`src/rtl/load_store_unit.sv`:
```
// Data-memory initiator: turns one load/store request into one or two word-bus accesses
// and merges split load data. Optional macro LSU_MISALIGN_TRAP_EN traps split accesses instead.
module load_store_unit #(
    parameter int XLEN = 32,
    parameter int ALEN = 32
) (
    input  logic            clk,
    input  logic            rst_n,
    input  logic            req_valid,
    output logic            req_ready,
    input  logic            req_write,
    input  logic [2:0]      req_funct3,
    input  logic [ALEN-1:0] req_addr,
    input  logic [XLEN-1:0] req_wdata,
    output logic            resp_valid,
    output logic [XLEN-1:0] resp_rdata,
    output logic            resp_misaligned,
    output logic            mem_write,
    output logic [3:0]      mem_be,
    output logic [2:0]      mem_funct3,
    output logic [ALEN-1:0] mem_addr,
    output logic [XLEN-1:0] mem_wdata,
    input  logic [XLEN-1:0] mem_rdata
);
    typedef enum logic [1:0] {IDLE, ISSUE0, ISSUE1, RESP} state_t;

    state_t          state_q;
    logic            wr_q, split_q, resp_valid_q;
    logic [2:0]      f3_q;
    logic [1:0]      off_q;
    logic [3:0]      be_hi_q;
    logic [ALEN-1:0] addr_hi_q;
    logic [XLEN-1:0] wdata_hi_q, lo_word_q;
    logic            mem_write_q;
    logic [3:0]      mem_be_q;
    logic [2:0]      mem_funct3_q;
    logic [ALEN-1:0] mem_addr_q;
    logic [XLEN-1:0] mem_wdata_q;

    logic            in_split;
    logic [3:0]      in_mask;
    logic [7:0]      in_lanes;
    logic [1:0]      in_neg_off;
    logic [ALEN-3:0] in_word_nxt;
    logic [XLEN-1:0] split_word, split_val;

    assign in_mask     = (req_funct3[1:0] == 2'b00) ? 4'b0001 :
                         (req_funct3[1:0] == 2'b01) ? 4'b0011 : 4'b1111;
    assign in_split    = ((req_funct3[1:0] == 2'b01) && (req_addr[1:0] == 2'b11)) ||
                         ((req_funct3[1:0] == 2'b10) && (req_addr[1:0] != 2'b00));
    // Low nibble drives the first access, high nibble spills into the next word.
    assign in_lanes    = {4'b0000, in_mask} << req_addr[1:0];
    assign in_neg_off  = 2'd0 - req_addr[1:0];
    assign in_word_nxt = req_addr[ALEN-1:2] + (ALEN-2)'(1);

    // Second word arrives in RESP; first word was latched during ISSUE1.
    assign split_word = XLEN'({mem_rdata, lo_word_q} >> {off_q, 3'b000});
    assign split_val  = (f3_q[1:0] == 2'b10) ? split_word :
                        f3_q[2] ? {{(XLEN-16){1'b0}}, split_word[15:0]} :
                                  {{(XLEN-16){split_word[15]}}, split_word[15:0]};

`ifdef LSU_MISALIGN_TRAP_EN
    logic mis_q;
    assign resp_misaligned = mis_q;
`else
    assign resp_misaligned = 1'b0;
`endif

    assign req_ready  = (state_q == IDLE);
    assign resp_valid = resp_valid_q;
    assign resp_rdata = (resp_valid_q && !wr_q && !resp_misaligned) ?
                        (split_q ? split_val : mem_rdata) : '0;
    assign mem_write  = mem_write_q;
    assign mem_be     = mem_be_q;
    assign mem_funct3 = mem_funct3_q;
    assign mem_addr   = mem_addr_q;
    assign mem_wdata  = mem_wdata_q;

    always_ff @(posedge clk or negedge rst_n) begin
        if (!rst_n) begin
            state_q      <= IDLE;
            wr_q         <= 1'b0;
            split_q      <= 1'b0;
            resp_valid_q <= 1'b0;
            f3_q         <= '0;
            off_q        <= '0;
            be_hi_q      <= '0;
            addr_hi_q    <= '0;
            wdata_hi_q   <= '0;
            lo_word_q    <= '0;
            mem_write_q  <= 1'b0;
            mem_be_q     <= '0;
            mem_funct3_q <= '0;
            mem_addr_q   <= '0;
            mem_wdata_q  <= '0;
`ifdef LSU_MISALIGN_TRAP_EN
            mis_q        <= 1'b0;
`endif
        end else begin
            case (state_q)
                IDLE: begin
                    if (req_valid) begin
                        wr_q       <= req_write;
                        f3_q       <= req_funct3;
                        off_q      <= req_addr[1:0];
                        split_q    <= in_split;
                        be_hi_q    <= in_lanes[7:4];
                        addr_hi_q  <= {in_word_nxt, 2'b00};
                        wdata_hi_q <= req_wdata >> {in_neg_off, 3'b000};
`ifdef LSU_MISALIGN_TRAP_EN
                        if (in_split) begin
                            state_q      <= RESP;
                            resp_valid_q <= 1'b1;
                            mis_q        <= 1'b1;
                        end else
`endif
                        begin
                            state_q      <= ISSUE0;
                            mem_write_q  <= req_write;
                            mem_be_q     <= req_write ? in_lanes[3:0] : 4'b0000;
                            mem_addr_q   <= req_addr;
                            mem_wdata_q  <= req_wdata;
                            mem_funct3_q <= in_split ? 3'b010 : req_funct3;
                        end
                    end
                end
                ISSUE0: begin
                    if (split_q) begin
                        state_q      <= ISSUE1;
                        mem_addr_q   <= addr_hi_q;
                        mem_be_q     <= be_hi_q;
                        mem_wdata_q  <= wdata_hi_q;
                        mem_funct3_q <= 3'b010;
                    end else begin
                        state_q      <= RESP;
                        mem_write_q  <= 1'b0;
                        mem_be_q     <= 4'b0000;
                        resp_valid_q <= 1'b1;
                    end
                end
                ISSUE1: begin
                    lo_word_q    <= mem_rdata;
                    state_q      <= RESP;
                    mem_write_q  <= 1'b0;
                    mem_be_q     <= 4'b0000;
                    resp_valid_q <= 1'b1;
                end
                RESP: begin
                    state_q      <= IDLE;
                    resp_valid_q <= 1'b0;
`ifdef LSU_MISALIGN_TRAP_EN
                    mis_q        <= 1'b0;
`endif
                end
                default: state_q <= IDLE;
            endcase
        end
    end
endmodule

```
`config.mk`:
```
export PLATFORM = asap7
export DESIGN_NAME = load_store_unit
export DESIGN_NICKNAME = d
export VERILOG_FILES = /design/src/rtl/load_store_unit.sv
export SDC_FILE = /design/constraint.sdc
export NUM_CORES = 1
export LEC_CHECK = 0
export BUFFER_PORTS_ARGS = -buffer_cell BUFx2_ASAP7_75t_R
export CORE_MARGIN = 1.5
export CORE_UTILIZATION = 55
export CORNER = TC
export DETAILED_ROUTE_END_ITERATION = 10
export MAX_ROUTING_LAYER = M5
export PLACE_DENSITY = 0.85
export SYNTH_ARGS = -nofsm -noshare
export SYNTH_HDL_FRONTEND = slang
export SYNTH_SLANG_ARGS = --single-unit
```
`constraint.sdc`:
```
# times in ps, capacitances in fF
create_clock -name clk -period 448 [get_ports clk]
set_input_delay 134.4 -clock clk [delete_from_list [all_inputs] [get_ports clk]]
set_output_delay 134.4 -clock clk [all_outputs]
set_load 1 [all_outputs]
```
==> results of run 1 <==
## metal layers
metal  track usage  up-vias  wire, microns
M4         0.02888      166            456
M6               -        0              0
M1               -     4634              -
M3          0.2241     1042           1873
M2          0.2615     6876           1321
M7               -        -              0
M5         0.04139        0            217
## per-stage QoR
step	hold WS [ps]	cell area, sq um	TNS [ps]
after floorplan	53.83	170.1	0
after global placement	55.16	185.5	0
after detailed placement	56.03	185.5	0
after CTS	51.51	194.8	-901.2
after global routing	46.54	194.8	-1363
final	47.37	194.8	-1048
## synthesized netlist by cell type, drive strengths merged
master and number:
OA211 127, AOI21 74, NOR2 21, OAI21 18
OR2 2, AO31 1, INV 155, AND5 10
AO22 1, AO21 96, AOI211 7, OR3 21
AO32 2, OAI22 2, AND3 37, BUF 92
NAND2 139, TIEHI 1, OA21 97, AND4 16
XOR2 20, OR5 1, XNOR2 5, AO221 18
DFFASRHQN 179, AND2 58, TIELO 1
## layout make-up
cell class,instances,area (sq um)
fillers,1510,96.42
multi-input cells,774,81.24
flip-flops and latches,179,67.86
repair buffers,249,20.88
tie cells,180,7.873
inverters,155,6.823
clock buffers,21,4.155
well taps,126,3.674
clock inverters,11,2.260
## where the power goes
group,switching [mW],internal [mW],total (mW)
clock network,0.197,0.209,0.406
logic,0.839,0.838,1.68
registers,0.174,0.825,0.999
total,1.21,1.87,3.08
## registers in the layout (all words and copies together) (netlist names), 3 cells and up
signal      flops
addr_hi_q      30
mem_be          4
wdata_hi_q     32
lo_word_q      32
mem_wdata      32
be_hi_q         3
mem_addr       32
f3_q            3
mem_funct3      3
## what timing repair did
| action | in CTS | in global routing |
|---|---|---|
| cloned | 4 | 0 |
| hold buffers | 0 | 0 |
| endpoints found under the setup margin | 32 | 32 |
| gates resized for setup | 52 | 0 |
| setup buffers | 9 | 0 |
| pin swaps | 21 | 7 |
## final timing paths
| path | startpoint | end | slack, ps | cells past startpoint |
|---|---|---|---|---|
| setup / recovery | off_q[0] | resp_rdata[21] | -39 | 8 |
| hold / removal | rst_n | mem_addr[20] | 47 | 1 |
| setup reg to reg | state_q[0] | mem_addr[11] | 73 | 6 |
| hold reg to reg | be_hi_q[0] | mem_be[0] | 51 | 1 |
| max in group asynchronous | rst_n | lo_word_q[20] | 275 | 2 |
| min in group clk | be_hi_q[0] | mem_be[0] | 51 | 1 |
## worst register-to-register path, delay by kind of cell (launching register included)
| kind | cells | stage delay [ps] |
|---|---|---|
| buffers and inverters | 2 | 95 |
| AOI/OAI and AO/OA | 2 | 55 |
| and+or+nand+nor | 2 | 113 |
| DFF | 1 | 92 |
## cell families (layout without fill, tap and decap cells)
family                    count (synthesis)  in the layout
AOI/OAI and AO/OA                       443            444
buffers and inverters                   247            436
xor gates and xnor gates                 25             25
other                                     2            180
and+or+nand+nor                         305            305
DFF                                     179            179
==> results.ini, run 1 <==
[sta]
min_period_ps = 487.0
slew_violations = 0
grt_setup_unrepaired = true
setup_ws_ps = -39.02
setup_viol = 32
tightest_slew_ps = 287.1
fmax_mhz = 2053
slew_headroom = 0.1029
clock_skew_ps = 5.869
hold_violations = 0
period_share = 1.087

[clocking]
cts_sinks = 179
clk_latency_ps = 86
cts_buffer_depth = 2
cts_root_buf = BUFx4
clk_pin_slew_ps = 17
htree_num_levels = 4
cts-buffers-inserted = 17
cts_tree = built

[critical_path]
startpoint_type = register
crit_chain = BUFx6f -> BUFx12f -> AND2x4 -> AO21x1 -> NAND2x1 -> AO31x2 -> OA21x2 -> BUFx3
path_delay_family = compound AO/OA/AOI/OAI gates
path_buf_inv = 3
setup.worst_path.end_class = output pin
required_ps = 314
critPathSlowestCell = DFFASRHQNx1
path_max_fanout = 11
max_stage_delay_ps = 62
crit_type = reg2out
critical_path_arrival_ps = 353

[floorplan]
num_io_pins = 210
start_util = 0.5573
die_w_microns = 20.18
fp.dieH_microns = 20.18
die-area_sq_um = 407.1
core_sq_um = 291.2
placementRows = 63

[place]
hpwl_microns = 2741
post-place-cells = 1650
dp_slack_ps = 13.11
port_buffers = 208
place.gp.congestion = 0.6586

[final_layout]
areaGrowthSynthToFinish_pct = 20.02
final_common_cell = BUFx2
finalNetCount = 1659
fin_util = 0.6689
num_antenna_cells = 0
drive_above_1_share = 0.3805
layout_common_cells = 183 x BUFx2, 179 x DFFASRHQNx1, 179 x TIEHIx1, 154 x INVx1, 138 x NAND2x1
layout.cells.non_filler = 1695

[detailed_routing]
drt_iter0_drc = 506
viasPerCell = 7.503
first_pass_iters = 5
remaining_drc_errors = 0
ant_nets = 0
dr_total_vias = 12720
avgRoutedWirePerCell_microns = 2.282
wl_microns = 3868

[run]
cap_violations = 0

[synthesis]
ys_seq_area_frac = 0.4181
synth_fa_ha_area_frac = 0
synth_top_area_share = 0.4181
synthSimpleGateAreaFrac = 0.1721
synth_area_sq_um = 162.3
synth.yosys.warnings = 1
synth_top_cell_by_area = DFFASRHQNx1
synth_compound_area_frac = 0.2994
synth_seq_cells = 179
syn_avg_cell_area_sq_um = 0.1351
synth_cell_types = 33
synthXorXnorAreaFrac = 0.02516
synth_comb_area_leader = compound AO/OA/AOI/OAI gates
synthTopCellsByArea = DFFASRHQNx1 42%, OA211x2 9.1%, NAND2x1 7.5%, OA21x2 6.1%, AOI21x1 5.3%
synthCells = 1201

[power_and_ir_drop]
power_leakage_nw = 136.5
vdd_drop_max_mv = 5.483
power_density_nw_per_um2 = 15820
finalPower_mw = 3.081

[grt]
overflow = 0
grt_usage = 0.1475
grt_pass1_vias = 11530
grt_pass1_wl_microns = 6028
grt_start_max_net_pins = 93

[run_status]
violations = negative setup slack
status = complete, but fails checks

[worst_hold_path]
hp-class = in2async

Note: power is estimated with default switching activity, not from simulation.
==> run 2, diff against run 1 <==
==> constraint.sdc (replaced) <==
# times in ps, capacitances in fF
create_clock -name clk -period 448 [get_ports clk]
set_input_delay 89.6 -clock clk [delete_from_list [all_inputs] [get_ports clk]]
set_output_delay 89.6 -clock clk [all_outputs]
set_load 1 [all_outputs]
==> results.ini, run 2 (synthesized netlist as in run 1, its figures left out) <==
[detailed_routing]
wl_m3_microns = 1865  ; -0.43%
remaining_drc_errors = 0  ; unchanged
avgRoutedWirePerCell_microns = 2.305  ; +0.99%
dr_total_vias = 12890  ; +1.3%
first_pass_iters = 4  ; -1
drt-m2-wl_microns = 1314  ; -0.53%
viasPerCell = 7.640  ; +1.8%
wl_m4_microns = 499  ; +9.4%
wl_microns = 3888  ; +0.52%
drt_iter0_drc = 403  ; -20%
ant_nets = 0  ; unchanged

[critical_path]
startpoint_type = register
worstReg2RegStart = state_q[0]
setup.worst_path.end_class = output pin
critPathSlowestCell = OA211x2
critical_path_arrival_ps = 369  ; +17 ps
path_buf_inv = 2  ; -1
crit_top_cell = OA211x2
ff2ff_path_depth = 4  ; -2
rr_endpoint = addr_hi_q[19]
path_max_fanout = 49  ; +38
path_delay_family = compound AO/OA/AOI/OAI gates
crit_type = reg2out
r2r_setup_slack_ps = 68  ; -4 ps
crit_chain = BUFx8 -> OA211x2 -> OR3x1 -> OA211x2 -> BUFx2
required_ps = 358  ; +45 ps
max_stage_delay_ps = 65  ; +3 ps

[grt]
grt_usage = 0.1488  ; +0.001312
grt_start_max_net_pins = 93  ; unchanged
overflow = 0  ; unchanged
grt_pass1_wl_microns = 6062  ; +0.56%
grt_pass1_vias = 11520  ; -0.043%

[floorplan]
start_util = 0.5573  ; unchanged
placementRows = 63  ; unchanged
fp.dieH_microns = 20.18  ; unchanged
die_w_microns = 20.18  ; unchanged
die-area_sq_um = 407.1  ; unchanged
num_io_pins = 210  ; unchanged
core_sq_um = 291.2  ; unchanged

[clocking]
htree_num_levels = 4  ; unchanged
cts-buffers-inserted = 17  ; unchanged
cts_root_buf = BUFx4
cts_buffer_depth = 2  ; unchanged
postCtsHoldBufs = 0  ; unchanged
clk_latency_ps = 88  ; about the same
cts_sinks = 179  ; unchanged
cts_tree = built
clk_pin_slew_ps = 18  ; about the same

[place]
hpwl_microns = 2715  ; -0.96%
port_buffers = 208  ; unchanged
place_area_sq_um = 184.9  ; -0.31%
place.gp.congestion = 0.6511  ; -1.1%
dp_slack_ps = 60.74  ; +47.62 ps

[sta]
tightest_slew_ps = 292.4  ; +5.331 ps
slew_headroom = 0.08621  ; -0.01666
slew_violations = 0  ; unchanged
fmax_mhz = 2178  ; +6.1%
fin_setup_tns_ps = -38.51  ; +1009 ps
hold_ws_ps = 5.395  ; -41.97 ps
setup_viol = 4  ; -88%
clock_skew_ps = 6.326  ; +0.4568 ps
setup_ws_ps = -11.06  ; +27.96 ps
period_share = 1.025  ; -0.06241
hold_violations = 0  ; unchanged
min_period_ps = 459.1  ; -27.96 ps
grt_setup_unrepaired = true

[power_and_ir_drop]
p_int_mw = 1.824  ; -2.5%
combPwrFrac = 0.539  ; -0.005
power_density_nw_per_um2 = 15690  ; -0.79%
clockPowerShare = 0.130  ; -0.002
power_leakage_nw = 133.1  ; -2.6%
swShare = 0.3975  ; +0.004769
vdd_drop_max_mv = 6.739  ; +23%
finalPower_mw = 3.028  ; -1.7%
p_switching_mw = 1.204  ; -0.54%
p_seq_frac = 0.331  ; +0.007

[final_layout]
num_antenna_cells = 0  ; unchanged
multi_input_area_sq_um = 80.95  ; -0.36%
seq_area_sq_um = 67.86  ; unchanged
layout_common_cells = 203 x BUFx2, 179 x DFFASRHQNx1, 179 x TIEHIx1, 154 x INVx1, 139 x NAND2x1
finalNetCount = 1651  ; -0.48%
design_area_sq_um = 192.9  ; -0.95%
nFillCells = 1501  ; -0.60%
areaGrowthSynthToFinish_pct = 18.88
drive_above_1_share = 0.3767  ; -0.003816
final_common_cell = BUFx2

[run]
cap_violations = 0  ; unchanged

[run_status]
status = complete, but fails checks
violations = negative setup slack

[worst_hold_path]
hp-class = in2async

run 2: cell types whose count changed in the layout (fill, tap and decap cells not counted), sizes merged:
| cell | before | now |
|---|---|---|
| INV | 161 | 162 |
| BUF | 270 | 261 |
run 2: what timing repair did:
item                                    in CTS  in global routing
pin swaps                                    3                 16
setup buffers                                3                  0
gates cloned                                 7                  0
endpoints found under the setup margin      26                 32
resized for setup                           14                 11
run 2: per-layer routing:
| metal | vias to the layer above | global-route usage | share of wire |
|---|---|---|---|
| M5 | 0 | 0.04139 | 0.054 |
| M6 | 0 | - | 0 |
| M2 | 7000 | 0.2672 | 0.34 |
| M7 | - | - | 0 |
| M1 | 4621 | - | - |
| M4 | 170 | 0.03049 | 0.13 |
| M3 | 1098 | 0.2224 | 0.48 |
run 2: worst max path at each step:
stage | slack, ps | from | endpoint | depth (start not counted)
floorplan | 109 | off_q[0] | resp_rdata[5] | 6
global placement | 69 | off_q[0] | resp_rdata[21] | 7
detailed placement | 61 | off_q[0] | resp_rdata[29] | 7
CTS | 8 | off_q[0] | resp_rdata[0] | 7
global route | -8 | off_q[0] | resp_rdata[0] | 7
finish | -11 | off_q[1] | resp_rdata[5] | 5
run 2: power groups by stage:
stage                     combinational (mW)  sequential, mW  clock, mW
after floorplan                         1.29           0.980          0
after global placement                  1.56            1.01          0
after detailed placement                1.58            1.01          0
after CTS                               1.62           0.999      0.396
after global routing                    1.71            1.01      0.410
final                                   1.63            1.00      0.393
run 2: per-stage QoR:
stage	utilization	instances
floorplan	-	1379
global placement	0.6349	1646
detailed placement	0.6349	1646
CTS	0.6617	1688
global route	0.6625	1687
finish	0.6625	1687
run 2: final cells by class:
| cell class | instances | area share |
|---|---|---|
| clock buffers | 20 | 0.01980 |
| clock inverters | 12 | 0.01247 |
| inverters | 155 | 0.03537 |
| multi-input cells | 774 | 0.4196 |
| flip-flops and latches | 179 | 0.3517 |
| well taps | 126 | 0.01905 |
| tie cells | 180 | 0.04081 |
| repair buffers | 241 | 0.1011 |
run 2: worst register-to-register path, stage delays in order, from the launching register on:
cell         delay [ps]
DFFASRHQNx1         102
AND2x2               47
NAND2x1              23
BUFx6f               40
OA21x2              148
